### src/rtl/scs8hd_o4na_sync.sv
// Registered multi-channel OR-AND: f[c] = (|A[c]) & B[c], valid-tagged pipeline,
// then a per-channel conditioner (pass / sticky / pulse-stretch).
module scs8hd_o4na_sync #(
    parameter int unsigned NCH     = 4,
    parameter int unsigned NOR     = 4,
    parameter int unsigned STAGES  = 2,
    parameter int unsigned STRETCH = 3
) (
    input  logic               CLK,
    input  logic               RESET,
    input  logic [NCH*NOR-1:0] A,
    input  logic [NCH-1:0]     B,
    input  logic               IN_VALID,
    input  logic [1:0]         MODE,
    input  logic [NCH-1:0]     CLR,
    output logic [NCH-1:0]     X,
    output logic               OUT_VALID,
    output logic               ANY
);

    localparam int unsigned     CW       = (STRETCH > 0) ? $clog2(STRETCH + 1) : 1;
    localparam logic [CW-1:0]   CNT_LOAD = CW'(STRETCH);

    typedef enum logic [1:0] {
        MODE_PASS    = 2'b00,
        MODE_STICKY  = 2'b01,
        MODE_STRETCH = 2'b10,
        MODE_RSVD    = 2'b11
    } mode_t;

    mode_t          mode_q;
    logic           mode_chg;
    logic [NCH-1:0] f;
    logic [NCH-1:0] r;
    logic           rv;
    logic [CW-1:0]  cnt [NCH];

    always_comb begin
        f = '0;
        for (int unsigned c = 0; c < NCH; c++) begin
            f[c] = (|A[c*NOR +: NOR]) & B[c];
        end
    end

    assign mode_chg = (mode_t'(MODE) != mode_q);

    generate
        if (STAGES == 1) begin : g_direct
            assign r  = f;
            assign rv = IN_VALID;
        end else begin : g_pipe
            localparam int unsigned DS = STAGES - 1;
            logic [NCH-1:0] d [DS];
            logic [DS-1:0]  v;

            // Valid advances every cycle so bubbles propagate; data only moves with a valid.
            always_ff @(posedge CLK or posedge RESET) begin
                if (RESET) begin
                    v <= '0;
                    for (int unsigned i = 0; i < DS; i++) begin
                        d[i] <= '0;
                    end
                end else begin
                    v[0] <= IN_VALID;
                    if (IN_VALID) begin
                        d[0] <= f;
                    end
                    for (int unsigned i = 1; i < DS; i++) begin
                        v[i] <= v[i-1];
                        if (v[i-1]) begin
                            d[i] <= d[i-1];
                        end
                    end
                end
            end

            assign r  = d[DS-1];
            assign rv = v[DS-1];
        end
    endgenerate

    always_ff @(posedge CLK or posedge RESET) begin
        if (RESET) begin
            X         <= '0;
            OUT_VALID <= 1'b0;
            mode_q    <= MODE_PASS;
            for (int unsigned c = 0; c < NCH; c++) begin
                cnt[c] <= '0;
            end
        end else begin
            OUT_VALID <= rv;
            mode_q    <= mode_t'(MODE);
            for (int unsigned c = 0; c < NCH; c++) begin
                case (mode_q)
                    MODE_STICKY: begin
                        // Set term is OR'd after the clear so a coincident event survives.
                        X[c] <= (X[c] & ~CLR[c]) | (rv & r[c]);
                    end
                    MODE_STRETCH: begin
                        if (rv && r[c]) begin
                            X[c]   <= 1'b1;
                            cnt[c] <= CNT_LOAD;
                        end else if (cnt[c] != '0) begin
                            X[c]   <= 1'b1;
                            cnt[c] <= cnt[c] - CW'(1);
                        end else if (rv) begin
                            X[c] <= 1'b0;
                        end
                    end
                    default: begin
                        if (rv) begin
                            X[c] <= r[c];
                        end
                    end
                endcase
                // Overrides any stretch update in the cycle a mode change is seen.
                if (mode_chg) begin
                    cnt[c] <= '0;
                end
            end
        end
    end

    assign ANY = |X;

endmodule

### config.mk
export PLATFORM = ihp-sg13g2
export DESIGN_NAME = scs8hd_o4na_sync
export DESIGN_NICKNAME = d
export VERILOG_FILES = /design/src/rtl/scs8hd_o4na_sync.sv
export SDC_FILE = /design/constraint.sdc
export NUM_CORES = 1
export LEC_CHECK = 0
export BUFFER_PORTS_ARGS = -buffer_cell sg13g2_buf_2
export CAP_MARGIN = 20
export CORE_MARGIN = 22
export CORE_UTILIZATION = 40
export CTS_CLUSTER_SIZE = 4
export DETAILED_ROUTE_END_ITERATION = 6
export PLACE_DENSITY = 0.67
export SYNTH_ARGS = -nofsm -noshare
export SYNTH_HDL_FRONTEND = slang
export SYNTH_SLANG_ARGS = --single-unit
export TNS_END_PERCENT = 1
### constraint.sdc
create_clock -name CLK -period 1.67 [get_ports CLK]
set_input_delay 0.2505 -clock CLK [delete_from_list [all_inputs] [get_ports CLK]]
set_output_delay 0.2505 -clock CLK [all_outputs]
set_load 0.02 [all_outputs]
-- Word level (Yosys, flattened, before mapping)
Cells that the tools add are included.
- equal/unequal tests: 7
- mux-type cells: 33
- bitwise gates (word level): 20
- $add $sub $neg: 4
- reduce and logical (&&, ||, !) cells: 27
- operator list (kind ; number):
    2-to-1 mux 2 bit ; 16
    OR reduction 4 bit ; 5
    inequality test 4 bit, second input constant ; 4
    AND reduction 2 bit ; 8
    nonzero test 3 bit ; 5
    2-to-1 mux 1 bit ; 13
    AND 1 bit ; 12
    nonzero test 2 bit ; 5
    case mux 1 bit (2 select lines) ; 4
    subtractor 2 x 1 -> 2 bit, second input constant ; 4
    logical AND 1 bit ; 4
    inverter 1 bit ; 4
    bitwise OR 1 bit ; 4
    equality test 2 x 1 -> 1 bit, second input constant ; 1
    equality test 2 bit, second input constant ; 1
    inequality test 2 bit ; 1
- bits in registers: 20
- output and inout port bits: 6
- logic and storage cells: 103
- input port bits: 29

-- Depth between registers and ports, before layout
Gate-level depths: netlist of run 1.
- word-level depth: 5
- depth in mapped cells: 4
- gate-level depth less buffers: 3

-- Least setup slack after synthesis of run 1
No wires, ideal clock.
- path type: register to output
- start point: reg X[2]
- end point: out ANY
- required time: 1.419 ns
- cell stages (with the launch flop): 2
- arrival: 0.488 ns
- path slack: 0.932 ns
- path buffers: 0
- cell sequence: dfrbpq_1 > or4_1
- word-level cells in the longest chain between the ends: 1
- RTL lines (element ; RTL line ; RTL):
    from (decl) ; 16 ; output logic [NCH-1:0] X,
    from (signal, indexed assignment) ; 97 ; X[c] <= (X[c] & ~CLR[c]) | (rv & r[c]);
    from (signal, indexed assignment) ; 112 ; X[c] <= r[c];
    OR reduction 4 bit ; 124 ; assign ANY = |X;
    to (decl) ; 18 ; output logic ANY
Every way passes these cells.

-- Worst setup path after layout of run 1
Ends and elaborated chain as after synthesis.

==> results of run 1 <==
kinds of logic (layout without fill, tap and decap cells):
| logic type | count (synthesis) | count (layout) | share of synthesized area |
|---|---|---|---|
| flops | 20 | 20 | 0.5721 |
| compound gates | 24 | 24 | 0.1440 |
| mux | 4 | 4 | 0.04238 |
| simple gates | 30 | 30 | 0.1684 |
| buf+inv | 11 | 52 | 0.05615 |
| xor+xnor | 2 | 2 | 0.01695 |
cell type report:
cell class / count / area share
timing repair buffer: 38 / 0.1647
sequential: 20 / 0.4783
clock buffer: 5 / 0.02214
inverter: 9 / 0.02391
multi-input combinational: 60 / 0.3109
state kept, by name, indices dropped and copies added, names as in the netlist:
signal / flops
g_pipe.v: 1
g_pipe.d: 4
X: 4
cnt: 8
mode_q: 2
OUT_VALID: 1
report_power, final:
group          switching (mW)  internal, mW  total (mW)
sequential             0.0202         0.681       0.702
clock                  0.0922        0.0594       0.152
combinational          0.0539        0.0540       0.108
total                   0.166         0.795       0.961
worst max-delay path, stage by stage (launching register included):
cell and delay, ns:
dfrbpq_1 0.20, or4_1 0.20, buf_2 0.10
per-layer routing:
layer,GRT usage,vias up,routed length (µm)
Metal1,-,425,-
Metal2,0.08952,345,1520
Metal3,0.07525,7,1746
Metal4,0.002409,0,42
Metal5,0,-,0
metrics by stage:
| stage | util | power [mW] |
|---|---|---|
| 6_report | 0.4883 | 0.9613 |
| 5_1_grt | 0.4883 | 1.004 |
| 4_1_cts | 0.4883 | 0.9689 |
| 3_5_place_dp | 0.4775 | 0.8214 |
| 3_3_place_gp | 0.4775 | 0.8166 |
| 2_1_floorplan | - | 0.7705 |
worst max path at each step:
stage | endpoint | from | depth (start not counted)
2_1_floorplan | OUT_VALID | RESET | 1
3_3_place_gp | cnt[2] | RESET | 3
3_5_place_dp | cnt[3] | mode_q[1] | 4
4_1_cts | ANY | X[3] | 2
5_1_grt | cnt[3] | mode_q[1] | 4
6_report | ANY | X[2] | 2
cell usage after synthesis, drive strengths merged (4+ instances only):
cell type and number:
a21oi 4, a221oi 4, a22oi 4, dfrbpq 20, inv 9, mux2 4
nand3 4, nor2 4, nor2b 5, nor3 4, nor4 4, o21ai 12
or2 4
==> results.cfg, run 1 <==
[finish]
stdcell_count = 132
nets = 163
regArea_um2 = 979.8
num-fill-cells = 269
drive_gt1_frac = 0.3182
antennaDiodeCount = 0
syn_to_final_growth_pct = 19.60
multi_input_area_um2 = 636.9
final_common_cell = buf_2
fin_area_um2 = 2048
final_cell_mix = 39 x buf_2, 20 x dfrbpq_1, 12 x o21ai_1

[route]
routed_wl_um = 3310
drtIter0Drc = 59
dr.pass1.iters = 4
via_per_inst = 5.886
drc = 0
antenna_left = 0
wl_per_cell_um = 25.08
vias = 777

[place]
hpwlAfterDp_um = 2706
place_ws_ns = 0.7629
gp_congestion = 0.5863
postPlaceCellArea_um2 = 2003
dp_cells = 127
io_buffers = 34

[floorplanning]
rows = 17
taps = 0
dieArea_um2 = 11980
dieHeight_um = 109.4
dieWidth_um = 109.4
core_um2 = 4195
initial_core_util = 0.4083
io_pins = 35

[synth]
synth_top_area_cell = dfrbpq_1
avgSynthCellArea_um2 = 18.82
synth-seq-cells = 20
synth.cell_area_um2 = 1713
yosysSeqAreaShare = 0.5721
syn_nets = 120
synth_top_area_share = 0.5721
yosysWarnings = 1
synthCells = 91
synth_flop_cell = dfrbpq_1
ys_top_cells_by_area = dfrbpq_1 57%, o21ai_1 6.4%, mux2_1 4.2%
synth_cell_types = 21

[setup_path]
worstSetupEndpointType = output pin
reg2regPathDepth = 4
rrSetupSlack_ns = 0.75
critPathLaunchType = flip-flop
critical_path_required_ns = 1.42
worst-path-max-fanout = 3
r2r-start = mode_q[1]
setup.worst_path.class = flip-flop to output pin
arrival_ns = 0.69
r2r_end = cnt[3]

[run]
maxCapViolCount = 0

[sta]
final_hold_viol_count = 0
whs_ns = 0.1560
rsz0062_at_grt = false
finalSetupViolations = 0
clock_skew_ns = 0.006471
finalSetupTns_ns = 0
max_freq_ghz = 1.059
fin_crit_ns = 0.9442
final_max_slew_viol_count = 0
finalCritPeriodShare = 0.5654
relSlewSlack = 0.9168
layout_setup_ws_ns = 0.7258
drv_fanout = 0
tightestPinTransition_ns = 0.2086

[clocking]
path_clk_slew_ns = 0.06
clockBufferDepth = 2
cts_buffers = 5
ctsHoldBuffers = 0
root_buffer = buf_2
cts_sinks = 20
clk_latency_ns = 0.19
htreeDepth = 2
cts_tree = built
post-cts-setup-buffers = 0
ctsResizeCount = 0

[global_routing]
gr-total-overflow = 0
grt_pass1_wl_um = 5407
groute.usage.overall = 0.04138
first_global_vias = 849
antenna_found_initial = 0
grt_max_degree = 9

[min_path]
hold_path_class = input port to flip-flop
hold_start = MODE[1]
min_to = mode_q[1]
hold_depth = 1

[status]
run_status = finished, final reports clean

[power_and_ir_drop]
p_leak_nw = 139.6
peakVddDrop_uv = 8886
power_density_nw_per_um2 = 469.3
Power figures use the tool's default switching activity.
==> run 2: changes to the inputs <==
Settings changed: PLACE_DENSITY 0.67 to 0.7.
Clock period 1.67 ns to 0.8 ns, I/O delays scaled along.
==> run 2 against run 1 <==
Against the previous run: the run now ends with negative setup slack unresolved; worst setup slack got worse by 0.73 ns; worst hold slack got worse by 0.13 ns; non-clock buffer count increased by 4; die area unchanged; flip-flop and latch count unchanged; routed wire length increased by 5.1%; critical path depth unchanged; sequential share of layout area decreased by 0.89 points; utilization increased by 1.4 points; first-iteration DRC count increased by 3.4%; via count increased by 2.3%.
==> results.cfg, run 2 (synthesized netlist as in run 1, its figures left out) <==
[route]
vias = 795
drtIter0Drc = 61
via_per_inst = 5.846
dr.pass1.iters = 4
wl_per_cell_um = 25.59
drc = 0
routed_wl_um = 3480
antenna_left = 0

[setup_path]
critical_path_required_ns = 0.68
worst-path-max-fanout = 3
setup.worst_path.class = flip-flop to output pin
crit_chain = or4_1 > buf_2
worstSetupEndpointType = output pin
cp_num_buf_inv = 1
critPathLaunchType = flip-flop
cpLargestDelayFamily = flip-flops
slowest_delay_ns = 0.20
arrival_ns = 0.68
cp_slowest_cell = dfrbpq_2
path_depth = 2
reg2regPathDepth = 4

[finish]
syn_to_final_growth_pct = 22.99
fin_util = 0.5022
reg.largest.list = cnt x8, X x4, g_pipe.d x4
drive_gt1_frac = 0.3897
antennaDiodeCount = 0
nets = 167
final_cell_mix = 43 x buf_2, 15 x dfrbpq_1, 12 x o21ai_1
num-fill-cells = 255
largest_register_ff_count = 8
final_common_cell = buf_2
top_register = cnt

[global_routing]
metal2_usage = 0.09956
groute.usage.overall = 0.04301
gr-max-usage-layer = Metal2
grt_max_degree = 9
grt_pass1_wl_um = 5544
gr-total-overflow = 0
grtUsagemetal4 = 0
first_global_vias = 857
metal3_usage = 0.07525
antenna_found_initial = 0

[place]
place_ws_ns = -0.006811
hpwlAfterDp_um = 2811
gp_congestion = 0.5761
io_buffers = 34

[status]
run_status = finished, violations left
violations = negative setup slack

[floorplanning]
core_um2 = 4195
initial_core_util = 0.4083
io_pins = 35
dieHeight_um = 109.4
taps = 0
dieWidth_um = 109.4
dieArea_um2 = 11980
rows = 17

[clocking]
root_buffer = buf_2
path_clk_slew_ns = 0.05
clk_latency_ns = 0.19
htreeDepth = 2
clockBufferDepth = 2
cts_tree = built
cts_buffers = 5
cts_sinks = 20

[sta]
finalSetupTns_ns = -0.002734
final_max_slew_viol_count = 0
max_freq_ghz = 1.246
final_hold_viol_count = 0
clock_skew_ns = 0.006029
relSlewSlack = 0.9420
tightestPinTransition_ns = 0.1454
finalCritPeriodShare = 1.003
layout_setup_ws_ns = -0.002734
rsz0062_at_grt = true
finalSetupViolations = 1
drv_fanout = 0
fin_crit_ns = 0.8027

[power_and_ir_drop]
p_leak_nw = 139.4
power_density_nw_per_um2 = 962.9
peakVddDrop_uv = 13530

[min_path]
hold_path_class = input port to flip-flop
hold_depth = 1

[run]
maxCapViolCount = 0
run 2: cell types whose count changed in the layout (fill, tap and decap cells not counted):
cell,previous run,this run
nand2b_2,1,2
dfrbpq_1,20,15
buf_4,0,1
dfrbpq_2,0,5
buf_1,4,3
nand2b_1,1,0
buf_2,39,43
run 2: report_power, final:
group / switching, mW / internal (mW)
Sequential: 0.0425 / 1.43
Clock: 0.192 / 0.124
Combinational: 0.118 / 0.120
run 2: final cells by class:
type	instances	area [µm²]	area share
multi-input combinational	60	642.3	0.3049
inverter	9	48.99	0.02326
clock buffer	5	45.36	0.02153
timing repair buffer	42	381.0	0.1809
sequential	20	988.8	0.4694
run 2: path summary, 6_finish.rpt:
| path | startpoint | end | slack (ns) |
|---|---|---|---|
| min in group asynchronous | RESET | cnt[6] | 0.20 |
| worst max-delay path | X[2] | ANY | -0.003 |
| worst max register to register | mode_q[1] | cnt[4] | 0.05 |
| worst min register to register | X[2] | X[2] | 0.32 |
| worst min-delay path | MODE[0] | mode_q[0] | 0.03 |
| max in group asynchronous | RESET | OUT_VALID | 0.39 |
run 2: repair_timing:
item / in CTS / in global routing
hold buffers: 0 / 0
gates resized for setup: 2 / 4
setup endpoints to repair: 5 / 12
setup buffers: 2 / 0
pin swaps: 0 / 4
gates cloned: 0 / 0
hold endpoints to repair: 0 / 0
run 2: stage by stage:
stage | area (µm²) | total power, mW | hold slack (ns) | std cells
after floorplan | 1713 | 1.608 | 0.1522 | 91
after global placement | 2030 | 1.711 | 0.2251 | 129
after detailed placement | 2030 | 1.720 | 0.2272 | 129
after CTS | 2096 | 2.036 | 0.02170 | 136
after global routing | 2107 | 2.114 | 0.004987 | 136
final | 2107 | 2.028 | 0.02927 | 136
run 2: per-layer routing:
layer   share of wire  wire, µm
Metal3           0.52      1809
Metal2           0.47      1642
Metal5              0         0
Metal4         0.0080        28
==> run 3: changes to the inputs <==
Settings changed: BUFFER_PORTS_ARGS -buffer_cell sg13g2_buf_2 to -buffer_cell sg13g2_buf_1.
==> run 3 against run 2 <==
Against the previous run: die area unchanged; clock skew down 0.0013 ns; the flow still finishes with violations (negative setup slack); critical path type unchanged; via count up 0.50%; highest routed layer unchanged; routed wire length down 2.0%; final area down 1.2%; non-clock buffer count up 1; sequential power about the same.
==> results.cfg, run 3 (synthesized netlist as in run 1, its figures left out) <==
[status]
violations = negative setup slack
run_status = finished, violations left

[run]
maxCapViolCount = 0

[route]
wl_metal3_um = 1744
vias = 799
wl_metal2_um = 1611
dr.pass1.iters = 4
wl_per_cell_um = 24.91
drtIter0Drc = 39
routed_wl_um = 3412
wl_metal4_um = 56
antenna_left = 0
via_per_inst = 5.832
drc = 0

[power_and_ir_drop]
p_leak_nw = 140.4
peakVddDrop_uv = 3999
power_density_nw_per_um2 = 966.0

[global_routing]
first_global_vias = 866
groute.usage.overall = 0.04224
grt_pass1_wl_um = 5536
grt_max_degree = 9
antenna_found_initial = 0
gr-total-overflow = 0

[clocking]
clockBufferDepth = 2
cts_buffers = 5
root_buffer = buf_2
path_clk_slew_ns = 0.06
clk_latency_ns = 0.19
cts_sinks = 20
htreeDepth = 2
cts_tree = built

[sta]
tightestPinTransition_ns = 0.1539
clock_skew_ns = 0.004686
whs_ns = 0.02497
final_max_slew_viol_count = 0
layout_setup_ws_ns = -0.006233
relSlewSlack = 0.9386
finalSetupViolations = 1
final_hold_viol_count = 0
rsz0062_at_grt = true
finalCritPeriodShare = 1.008
max_freq_ghz = 1.240
fin_crit_ns = 0.8062
drv_fanout = 0

[floorplanning]
dieHeight_um = 109.4
taps = 0
rows = 17
initial_core_util = 0.4083
dieArea_um2 = 11980
core_um2 = 4195
dieWidth_um = 109.4
io_pins = 35

[setup_path]
slowest_delay_ns = 0.20
setup.worst_path.class = flip-flop to output pin
critPathLaunchType = flip-flop
arrival_ns = 0.69
crit_chain = or4_1 > buf_2
critical_path_required_ns = 0.68
cp_slowest_cell = dfrbpq_2
worstSetupEndpointType = output pin
worst-path-max-fanout = 3

[min_path]
hold_path_class = input port to flip-flop

[finish]
nets = 168
syn_to_final_growth_pct = 21.50
drive_gt1_frac = 0.1533
final_common_cell = buf_1
largest_register_ff_count = 8
stdcell_count = 137
final_cell_mix = 37 x buf_1, 17 x dfrbpq_1, 12 x o21ai_1
antennaDiodeCount = 0
reg.largest.list = cnt x8, X x4, g_pipe.d x4
num-fill-cells = 249
top_register = cnt

[place]
hpwlAfterDp_um = 2746
io_buffers = 34
dp_cells = 129
gp_congestion = 0.5874
-- run 3: changes by cell type in the layout (fill, tap and decap cells not counted) --
cell,delta
buf_8,+1
nor3_2,+3
buf_4,-1
dfrbpq_2,-2
dfrbpq_1,+2
buf_1,+34
nor3_1,-3
buf_2,-33
-- run 3: path summary, 6_finish.rpt --
| path | startpoint | endpoint | slack [ns] | cells after the start |
|---|---|---|---|---|
| worst min register to register | X[3] | X[3] | 0.32 | 2 |
| min in group asynchronous | RESET | g_pipe.d[1] | 0.24 | 2 |
| worst min-delay path | MODE[0] | mode_q[0] | 0.02 | 1 |
| max in group asynchronous | RESET | X[3] | 0.36 | 3 |
| worst max register to register | mode_q[1] | cnt[5] | 0.04 | 4 |
| worst max-delay path | X[2] | ANY | -0.006 | 2 |
-- run 3: worst max-delay path: cells and delay by family, from the launching register on --
kind	cells	cell delay, ns
DFF	1	0.20
buffers and inverters	1	0.10
and+or+nand+nor	1	0.20
-- run 3: power breakdown --
group          internal [mW]  total (mW)  switching (mW)
Clock                  0.124       0.316           0.192
Sequential              1.43        1.47          0.0421
Combinational          0.104       0.225           0.121
Total                   1.66        2.01           0.355
-- run 3: cell type report --
type | count | area [µm²] | share of cell area
clock buffer | 5 | 45.36 | 0.02180
sequential | 20 | 985.2 | 0.4734
multi-input combinational | 60 | 664.1 | 0.3191
timing repair buffer | 43 | 337.5 | 0.1622
inverter | 9 | 48.99 | 0.02354
-- run 3: routing by layer --
layer | up-vias | part of all wire | track usage
Metal5 | - | 0 | 0
Metal4 | 0 | 0.016 | 0.002409
Metal3 | 15 | 0.51 | 0.07585
Metal2 | 350 | 0.47 | 0.09273
Metal1 | 434 | - | -
-- run 3: timing repair --
action,CTS,global route
endpoints found under the hold margin,0,0
gates resized for setup,3,7
pin swaps,0,9
endpoints found under the setup margin,6,13
hold buffers,0,0
setup buffers,3,0
-- run 3: through the flow --
step | setup WS, ns | instance area [µm²] | setup TNS [ns] | power [mW] | util
3_3_place_gp | 0.04173 | 1976 | 0 | 1.688 | 0.4710
6_report | -0.006233 | 2081 | -0.006233 | 2.010 | 0.4961
2_1_floorplan | 0.09018 | 1713 | 0 | 1.608 | -
3_5_place_dp | -0.02738 | 1976 | -0.07959 | 1.699 | 0.4710
4_1_cts | -0.01339 | 2048 | -0.01339 | 2.012 | 0.4883
5_1_grt | -0.05375 | 2081 | -0.1658 | 2.090 | 0.4961
